===== config.mk =====
export PLATFORM = ihp-sg13g2
export DESIGN_NAME = hazard_scheduler
export DESIGN_NICKNAME = d
export VERILOG_FILES = /design/src/rtl/hazard_scheduler.sv
export SDC_FILE = /design/constraint.sdc
export NUM_CORES = 1
export LEC_CHECK = 0
export BUFFER_PORTS_ARGS = -buffer_cell sg13g2_buf_2
export CAP_MARGIN = 15
export CORE_MARGIN = 20
export CORE_UTILIZATION = 50
export CTS_CLUSTER_SIZE = 8
export DETAILED_ROUTE_END_ITERATION = 10
export GPL_ROUTABILITY_DRIVEN = 0
export PLACE_DENSITY = 0.74
export RECOVER_POWER = 25
export SLEW_MARGIN = 20
export SYNTH_ARGS = -nofsm -noshare
export SYNTH_HDL_FRONTEND = slang
export SYNTH_SLANG_ARGS = --single-unit

===== constraint.sdc =====
create_clock -name clk -period 1.55 [get_ports clk]
set_input_delay 0.0775 -clock clk [delete_from_list [all_inputs] [get_ports clk]]
set_output_delay 0.0775 -clock clk [all_outputs]
set_load 0.03 [all_outputs]

===== src/rtl/hazard_scheduler.sv =====
// Issue/stall sequencer for the F/D/E/M/W datapath: RAW interlock against an
// in-flight destination tag pipe, branch shadow FSM, saturating stall counter.
module hazard_scheduler #(
    parameter int DEPTH     = 3,
    parameter int WB_BYPASS = 1,
    parameter int CNT_W     = 16
) (
    input  logic             clk,
    input  logic             rst,
    input  logic             validD,
    input  logic [3:0]       ra1D,
    input  logic [3:0]       ra2D,
    input  logic             useRa1D,
    input  logic             useRa2D,
    input  logic             regWriteD,
    input  logic [3:0]       wa3D,
    input  logic             branchD,
    input  logic             killE,
    output logic             stallF,
    output logic             stallD,
    output logic             flushE,
    output logic             issueE,
    output logic             branchBusy,
    output logic [CNT_W-1:0] stallCnt
);

    localparam int WIN = DEPTH - WB_BYPASS;
    localparam int SW  = $clog2(DEPTH + 1);

    typedef enum logic [1:0] {RUN, WAIT, RELEASE} state_t;

    typedef struct packed {
        logic       v;
        logic [3:0] dst;
    } tag_t;

    state_t        state, state_next;
    logic [SW-1:0] shadow, shadow_next;
    tag_t          tag [DEPTH];
    tag_t          tag0_kept;
    logic          hit1, hit2, hz;

    // A cancelled E instruction never blocks, neither now nor after it shifts.
    always_comb begin
        tag0_kept   = tag[0];
        tag0_kept.v = tag[0].v & ~killE;
    end

    always_comb begin
        hit1 = 1'b0;
        hit2 = 1'b0;
        for (int i = 0; i < WIN; i++) begin
            if (i == 0) begin
                hit1 = hit1 | (tag0_kept.v & (tag0_kept.dst == ra1D));
                hit2 = hit2 | (tag0_kept.v & (tag0_kept.dst == ra2D));
            end else begin
                hit1 = hit1 | (tag[i].v & (tag[i].dst == ra1D));
                hit2 = hit2 | (tag[i].v & (tag[i].dst == ra2D));
            end
        end
        hz = validD & ((useRa1D & hit1) | (useRa2D & hit2));
    end

    // NOTE: every output of a combinational block gets a default first, so no
    // path through the case statement can leave one unassigned and infer a latch.
    always_comb begin
        state_next  = state;
        shadow_next = shadow;
        stallF      = 1'b0;
        stallD      = 1'b0;
        flushE      = 1'b0;
        issueE      = 1'b0;
        branchBusy  = 1'b0;
        case (state)
            RUN: begin
                if (hz) begin
                    stallF = 1'b1;
                    stallD = 1'b1;
                    flushE = 1'b1;
                end else if (validD && branchD) begin
                    issueE      = 1'b1;
                    shadow_next = SW'(DEPTH - 1);
                    state_next  = (DEPTH > 1) ? WAIT : RELEASE;
                end else begin
                    issueE = validD;
                    flushE = ~validD;
                end
            end
            WAIT: begin
                branchBusy  = 1'b1;
                stallF      = 1'b1;
                stallD      = 1'b1;
                flushE      = 1'b1;
                shadow_next = shadow - SW'(1);
                if (shadow == SW'(1)) state_next = RELEASE;
            end
            RELEASE: begin
                // Branch is in W; PC loads the redirect, D holds a stale fetch.
                flushE     = 1'b1;
                branchBusy = 1'b1;
                state_next = RUN;
            end
            default: state_next = RUN;
        endcase
        if (rst) begin
            stallF     = 1'b0;
            stallD     = 1'b0;
            flushE     = 1'b0;
            issueE     = 1'b0;
            branchBusy = 1'b0;
        end
    end

    // NOTE: sequential state uses non-blocking assignments so every register
    // samples pre-edge values regardless of statement order.
    always_ff @(posedge clk) begin
        if (rst) begin
            state    <= RUN;
            shadow   <= '0;
            stallCnt <= '0;
            for (int i = 0; i < DEPTH; i++) tag[i] <= '0;
        end else begin
            state  <= state_next;
            shadow <= shadow_next;
            if (stallD && (stallCnt != '1)) stallCnt <= stallCnt + CNT_W'(1);
            tag[0] <= '{v: issueE & regWriteD, dst: wa3D};
            for (int i = 1; i < DEPTH; i++) tag[i] <= (i == 1) ? tag0_kept : tag[i-1];
        end
    end

endmodule


==> results.json, run 1 <==
{
  "power.density_cell_area_nw_per_um2": 405.4,
  "detail_route.wl_per_cell_um": 22.32,
  "drive_gt1_share_pct": 19.30,
  "cts.clk_slew.worst_paths_ns": 0.04,
  "synth_largest_type_area_fraction_pct": 45.03,
  "critical_path_required_ns": 1.47,
  "timing.max_cap.violations": 0,
  "critical_path.endpoint_type": "output port",
  "drt-total-wl_um": 6362,
  "yosys_register_bits": 30,
  "sw_frac_of_total_pct": 17.19,
  "synth_seq_area_share_pct": 45.03,
  "syn-cell-area_um2": 3264,
  "cts-htree-levels": 3,
  "place.detailed.instances": 269,
  "power_frac_comb_pct": 9.0,
  "path_class": "flip-flop to output port",
  "pin_count_of_the_biggest_net_entering_global_routing": 9,
  "placement.cell_area_um2": 3810,
  "dr.first_iter.drc_count": 48,
  "synth_most_common_cell": "dfrbpq_1",
  "finalCritPeriodShare_pct": 91.58,
  "stdcell_count": 285,
  "globalRouteTotalUtil_pct": 6.301,
  "fmax_mhz": 704.5,
  "fin_ws_ns": 0.1305,
  "report.power.total_mw": 1.635,
  "synthToLayoutAreaGrowth_pct": 23.57,
  "insertion_delay_ns": 0.22,
  "num_tap_cells": 0,
  "clock_skew_ns": 0.003929,
  "ys_types": 35,
  "via_count_of_the_first_global_routing_pass": 1585,
  "synth.avg_cell_area_um2": 16.57,
  "cts_buffer_depth": 2,
  "netlist_instances": 197,
  "yosys_most_used_dff": "dfrbpq_1",
  "design.core.area_um2": 6060,
  "timing.setup.tns_ns": 0,
  "drtAntennaViolNets": 0,
  "worstHoldPathType": "primary input to flip-flop",
  "worst_setup_path_start_kind": "flip-flop",
  "io_buffer_count": 40,
  "unrepaired_setup_endpoints_after_global_routing": "false",
  "via_count": 1547,
  "tightestPinTransition_ns": 0.2900,
  "p_seq_share_pct": 66.2,
  "detail_route.vias_per_cell": 5.428,
  "cellInternalPower_mw": 1.354,
  "crit_path_max_fanout": 8,
  "wl_metal2_um": 3765,
  "arrival_ns": 1.34,
  "overflow": 0,
  "cts-buffers-inserted": 9,
  "die-area_um2": 14590,
  "final-hold-violation-count": 0,
  "routed_wl_metal4_um": 55,
  "power.clock.fraction_pct": 24.8,
  "rows": 20,
  "synth_top_area_cell": "dfrbpq_1",
  "drt_pass1_iterations": 4,
  "pre_cts_slack_ns": 0.1611,
  "finish.instance_area_um2": 4033,
  "setup_viol_count_final": 0,
  "grt_pass1_wl_um": 9792,
  "dieWidth_um": 120.8,
  "drv_slew": 0,
  "drcViolationCount": 0,
  "tritoncts_clock_tree": "done",
  "boundaryPins": 41,
  "netSwitchingPower_mw": 0.2811,
  "n_antenna_cell": 0,
  "hpwl_um": 4933,
  "synth.top_cells.by_count": "30 x dfrbpq_1, 15 x nor2b_1, 13 x o21ai_1",
  "total_clock_sinks": 30,
  "initial_utilization_pct": 53.86,
  "run_status": "complete, no violations",
  "finalNetCount": 305,
  "fin_crit_ns": 1.420,
  "grt_antenna_before_repair": 0,
  "dieHeight_um": 120.8,
  "yosysWarnings": 1,
  "worst_slew_margin_rel_pct": 88.43,
  "drv_fanout": 0,
  "power_leakage_nw": 144.5,
  "vdd_drop_max_v": 0.004742,
  "cts_root_buf": "buf_4",
  "cell_types_with_the_largest_area_share_after_synthesis": "dfrbpq_1 45%, xor2_1 5.3%, nor2b_1 4.2%, o21ai_1 3.6%, a21oi_1 3.3%",
  "routed-wl-metal3_um": 2541
}
-- stage by stage --
| step | hold WS [ns] | utilization [%] |
|---|---|---|
| 3_3_place_gp | 0.2313 | 62.87 |
| 5_1_grt | 0.05350 | 66.56 |
| 6_report | 0.05428 | 66.56 |
| 4_1_cts | 0.001277 | 66.02 |
| 2_1_floorplan | 0.1640 | - |
| 3_5_place_dp | 0.2320 | 62.87 |
-- layer usage --
layer   share of wire [%]  track usage [%]  vias to the layer above
Metal1                  -                -                      868
Metal2                 59            17.52                      667
Metal3                 40            8.807                       12
Metal4               0.86                0                        0
Metal5                  0                0                        -
-- logic make-up (layout without fill, tap and decap cells) --
group	count (synthesis)	in the layout	synth area share, %
and+or+nand+nor	95	95	29.74
AOI/OAI and AO/OA	35	35	10.95
DFF	30	30	45.03
xor gates and xnor gates	16	16	7.115
buffers and inverters	16	75	4.725
muxes	4	4	2.224
other	1	30	0.2224
-- cell usage in the layout, fill, tap and decap left out --
master / count
xor2_1: 12
or3_1: 5
a21o_2: 1
and4_2: 2
nor4_1: 4
inv_1: 8
dfrbpq_1: 30
buf_2: 37
a221oi_1: 4
nor2b_1: 15
nor2b_2: 1
and2_1: 12
buf_4: 9
nor3_2: 1
a21oi_2: 1
tiehi: 30
or4_1: 1
o21ai_1: 13
or3_2: 2
xnor2_1: 4
mux2_1: 4
nand4_1: 4
and3_1: 8
a21oi_1: 11
buf_1: 16
dlygate4sd3_1: 5
nor2_1: 6
nand3b_1: 1
nand3_1: 12
nand2b_1: 7
a21o_1: 2
nand2_1: 3
nor4_2: 1
and4_1: 1
nor3_1: 9
a22oi_1: 3
-- registers in the layout (all words and copies together) (netlist names) --
| register | count |
|---|---|
| shadow | 2 |
| stallCnt | 16 |
| tag | 10 |
| state | 2 |
-- critical path: stages (launching register included) --
cell	delay [ns]
dfrbpq_1	0.21
xor2_1	0.11
nor3_1	0.15
a22oi_1	0.16
a21oi_2	0.19
nor2_1	0.07
nor2_1	0.09
buf_2	0.15
-- area by class of cell --
type	count	area, µm²
tie	30	217.7
clock buffer	9	130.6
timing repair buffer	58	533.4
fill	323	2027
multi-input combinational	150	1638
sequential	30	1470
clock inverter	2	10.89
inverter	6	32.66
-- repair_timing --
item / in CTS / in global routing
gates resized for setup: 0 / 1
setup buffers: 0 / 0
endpoints found under the hold margin: 3 / 2
hold buffers: 3 / 2
setup endpoints to repair: 0 / 2
-- path summary, 6_finish.rpt --
path,from,end,slack (ns),cells past startpoint
setup / recovery,tag[0][3]$_SDFF_PP0_,stallD,0.13,7
hold / removal,branchD,shadow[1]$_SDFFE_PP0P_,0.05,3
hold reg to reg,shadow[0]$_SDFFE_PP0P_,state[1]$_SDFFE_PP0P_,0.31,2
setup reg to reg,stallCnt[2]$_SDFFE_PP0P_,stallCnt[9]$_SDFFE_PP0P_,0.15,6
-- power groups by stage --
stage / combinational (mW) / clock (mW) / sequential, mW
after floorplan: 0.101 / 0 / 1.09
after global placement: 0.136 / 0 / 1.09
after detailed placement: 0.138 / 0 / 1.09
after CTS: 0.143 / 0.418 / 1.08
after global routing: 0.162 / 0.456 / 1.08
final: 0.148 / 0.405 / 1.08
Note: power is estimated with default switching activity, not from simulation.
==> inputs of run 2 (changes only) <==
--- a/config.mk
+++ b/config.mk
@@ -8,11 +8,11 @@
 export BUFFER_PORTS_ARGS = -buffer_cell sg13g2_buf_2
 export CAP_MARGIN = 15
 export CORE_MARGIN = 20
-export CORE_UTILIZATION = 50
+export CORE_UTILIZATION = 42
 export CTS_CLUSTER_SIZE = 8
 export DETAILED_ROUTE_END_ITERATION = 10
 export GPL_ROUTABILITY_DRIVEN = 0
-export PLACE_DENSITY = 0.74
+export PLACE_DENSITY = 0.64
 export RECOVER_POWER = 25
 export SLEW_MARGIN = 20
 export SYNTH_ARGS = -nofsm -noshare
==> run 2 against run 1 <==
Against the previous run: sequential share of layout area is essentially flat; first-iteration DRC count grew 69%; power grew 0.27%; via count grew 0.26%; critical endpoint unchanged; largest cell class unchanged; clock power grew 1%; highest routed layer unchanged.
==> results.json, run 2 (synthesis gave the netlist of run 1 again) <==
{
  "power.density_cell_area_nw_per_um2": 406.1,
  "drcViolationCount": 0,
  "largest_register_ff_count": 16,
  "worst_path_most_repeated_cell": "nor2_1",
  "slowest_stage": "dfrbpq_1",
  "cellInternalPower_mw": 1.354,
  "most_common_library_cell_in_the_layout_ignoring_fill_and_taps": "buf_2",
  "drt-total-wl_um": 6148,
  "unrepaired_setup_endpoints_after_global_routing": "false",
  "via_count_of_the_first_global_routing_pass": 1533,
  "setup_viol_count_final": 0,
  "path_class": "flip-flop to output port",
  "worstSetupPathDepth": 7,
  "pin_count_of_the_biggest_net_entering_global_routing": 9,
  "total_clock_sinks": 30,
  "routed-wl-metal3_um": 2724,
  "worstSetupEndpoint": "stallD",
  "dieHeight_um": 128.2,
  "whs_ns": 0.06769,
  "insertion_delay_ns": 0.22,
  "drtAntennaViolNets": 0,
  "num_tap_cells": 0,
  "drv_fanout": 0,
  "reg_top3": "stallCnt: 16 flops, tag: 10 flops",
  "globalRouteTotalUtil_pct": 5.136,
  "startpoint_of_the_lowest_slack_register_to_register_path": "stallCnt[2]$_SDFFE_PP0P_",
  "fin_crit_ns": 1.397,
  "overflow": 0,
  "tightestPinTransition_ns": 0.2517,
  "worstHoldPathType": "primary input to flip-flop",
  "clock_skew_ns": 0.008613,
  "critical_path_buf_inv_count": 1,
  "power.clock.fraction_pct": 25.0,
  "cts.clk_slew.worst_paths_ns": 0.04,
  "cts-buffers-inserted": 9,
  "critical_path_required_ns": 1.47,
  "p_seq_share_pct": 65.9,
  "worstHoldPathCells": 3,
  "drive_gt1_share_pct": 20.00,
  "timing.setup.tns_ns": 0,
  "cpPeakStageDelay_ns": 0.21,
  "run_status": "complete, no violations",
  "cts_root_buf": "buf_4",
  "power_leakage_nw": 221.8,
  "worst_path_dominant_cell_family": "compound AO/OA/AOI/OAI gates",
  "die-area_um2": 16420,
  "routed_wl_metal4_um": 28,
  "drt_pass1_iterations": 4,
  "dr.first_iter.drc_count": 81,
  "arrival_ns": 1.32,
  "place.detailed.instances": 269,
  "io_buffer_count": 40,
  "finalNetCount": 305,
  "finalCritPeriodShare_pct": 90.12,
  "timing.reg2reg.worst_path_depth": 7,
  "timing.max_cap.violations": 0,
  "vdd_drop_max_v": 0.002878,
  "power_frac_comb_pct": 9.1,
  "cts_buffer_depth": 2,
  "detail_route.vias_per_cell": 5.442,
  "sw_frac_of_total_pct": 17.39,
  "n_antenna_cell": 0,
  "stdcell_count": 285,
  "wl_metal2_um": 3396,
  "setup.worst_path.start": "tag[0][0]$_SDFF_PP0_",
  "grt_antenna_before_repair": 0,
  "critical_path.endpoint_type": "output port",
  "boundaryPins": 41,
  "dieWidth_um": 128.2,
  "rows": 22,
  "grt_pass1_wl_um": 9122,
  "worst_slew_margin_rel_pct": 89.96,
  "worst_setup_path_start_kind": "flip-flop",
  "hpwl_um": 4622,
  "synthToLayoutAreaGrowth_pct": 23.68,
  "post_layout_util_pct": 55.27,
  "via_count": 1551,
  "registers.top_by_ff_count": "stallCnt",
  "commonest_cells_after_routing_fill_and_taps_aside": "39 x buf_2, 30 x dfrbpq_1, 30 x tiehi",
  "crit-reg2reg-capture": "stallCnt[11]$_SDFFE_PP0P_",
  "crit_path_max_fanout": 8,
  "r2r_slack_ns": 0.17,
  "detail_route.wl_per_cell_um": 21.57,
  "final-hold-violation-count": 0,
  "fmax_mhz": 715.9,
  "initial_utilization_pct": 44.68,
  "timing.critical_path.cells": "xor2_1 -> nor3_1 -> a22oi_1 -> a21oi_2 -> nor2_1 -> nor2_1 -> buf_2",
  "netSwitchingPower_mw": 0.2850,
  "drv_slew": 0,
  "tritoncts_clock_tree": "done",
  "cts-htree-levels": 3,
  "design.core.area_um2": 7305
}
[run 2: cell types whose count changed in the layout (fill, tap and decap cells not counted)]
cell   change
buf_2      +2
buf_1      -2
[run 2: how the worst min path moves through the flow]
stage | start | end | slack [ns]
2_1_floorplan | regWriteD | tag[0][4]$_SDFF_PP0_ | 0.16
3_3_place_gp | wa3D[1] | tag[0][1]$_SDFF_PP0_ | 0.23
3_5_place_dp | wa3D[0] | tag[0][0]$_SDFF_PP0_ | 0.23
4_1_cts | regWriteD | tag[0][4]$_SDFF_PP0_ | 0.0007
5_1_grt | branchD | shadow[1]$_SDFFE_PP0P_ | 0.06
6_report | killE | tag[0][9]$_SDFF_PP0_ | 0.07
[run 2: per-stage QoR]
stage          total power [mW]  area (µm²)  setup WS (ns)
3_3_place_gp              1.230        3814         0.2314
2_1_floorplan             1.194        3475         0.2572
4_1_cts                   1.645        3988       0.003364
3_5_place_dp              1.231        3814         0.1843
6_report                  1.639        4037         0.1531
5_1_grt                   1.702        4037        0.04057
[run 2: tightest hold or removal path, cell delays in order]
cell and delay (ns):
buf_2 0.05, nor2b_1 0.05, and2_1 0.08
[run 2: cell type report]
class                   count  area, µm²
flip-flops and latches     30       1470
inverters                   6      32.66
clock buffers               9      130.6
multi-input cells         150       1638
clock inverters             2      10.89
fillers                   416       3268
repair buffers             58      537.1
tie cells                  30      217.7
[run 2: metal layers]
layer   part of all wire (%)  vias to the layer above  track usage, %
Metal4                  0.46                        0               0
Metal3                    44                        8           8.278
Metal5                     0                        -               0
Metal2                    55                      674           12.81
Metal1                     -                      869               -
[run 2: repair_timing]
item | in CTS | in global routing
gates resized for setup | 0 | 1
hold buffers | 2 | 3
hold endpoints to repair | 2 | 3
endpoints found under the setup margin | 0 | 2
setup buffers | 0 | 0
[run 2: power groups by stage]
stage | Clock, mW | Sequential, mW | Combinational [mW]
after detailed placement | 0 | 1.09 | 0.139
final | 0.410 | 1.08 | 0.148
after floorplan | 0 | 1.09 | 0.101
after CTS | 0.422 | 1.08 | 0.142
after global placement | 0 | 1.09 | 0.138
after global routing | 0.459 | 1.08 | 0.161
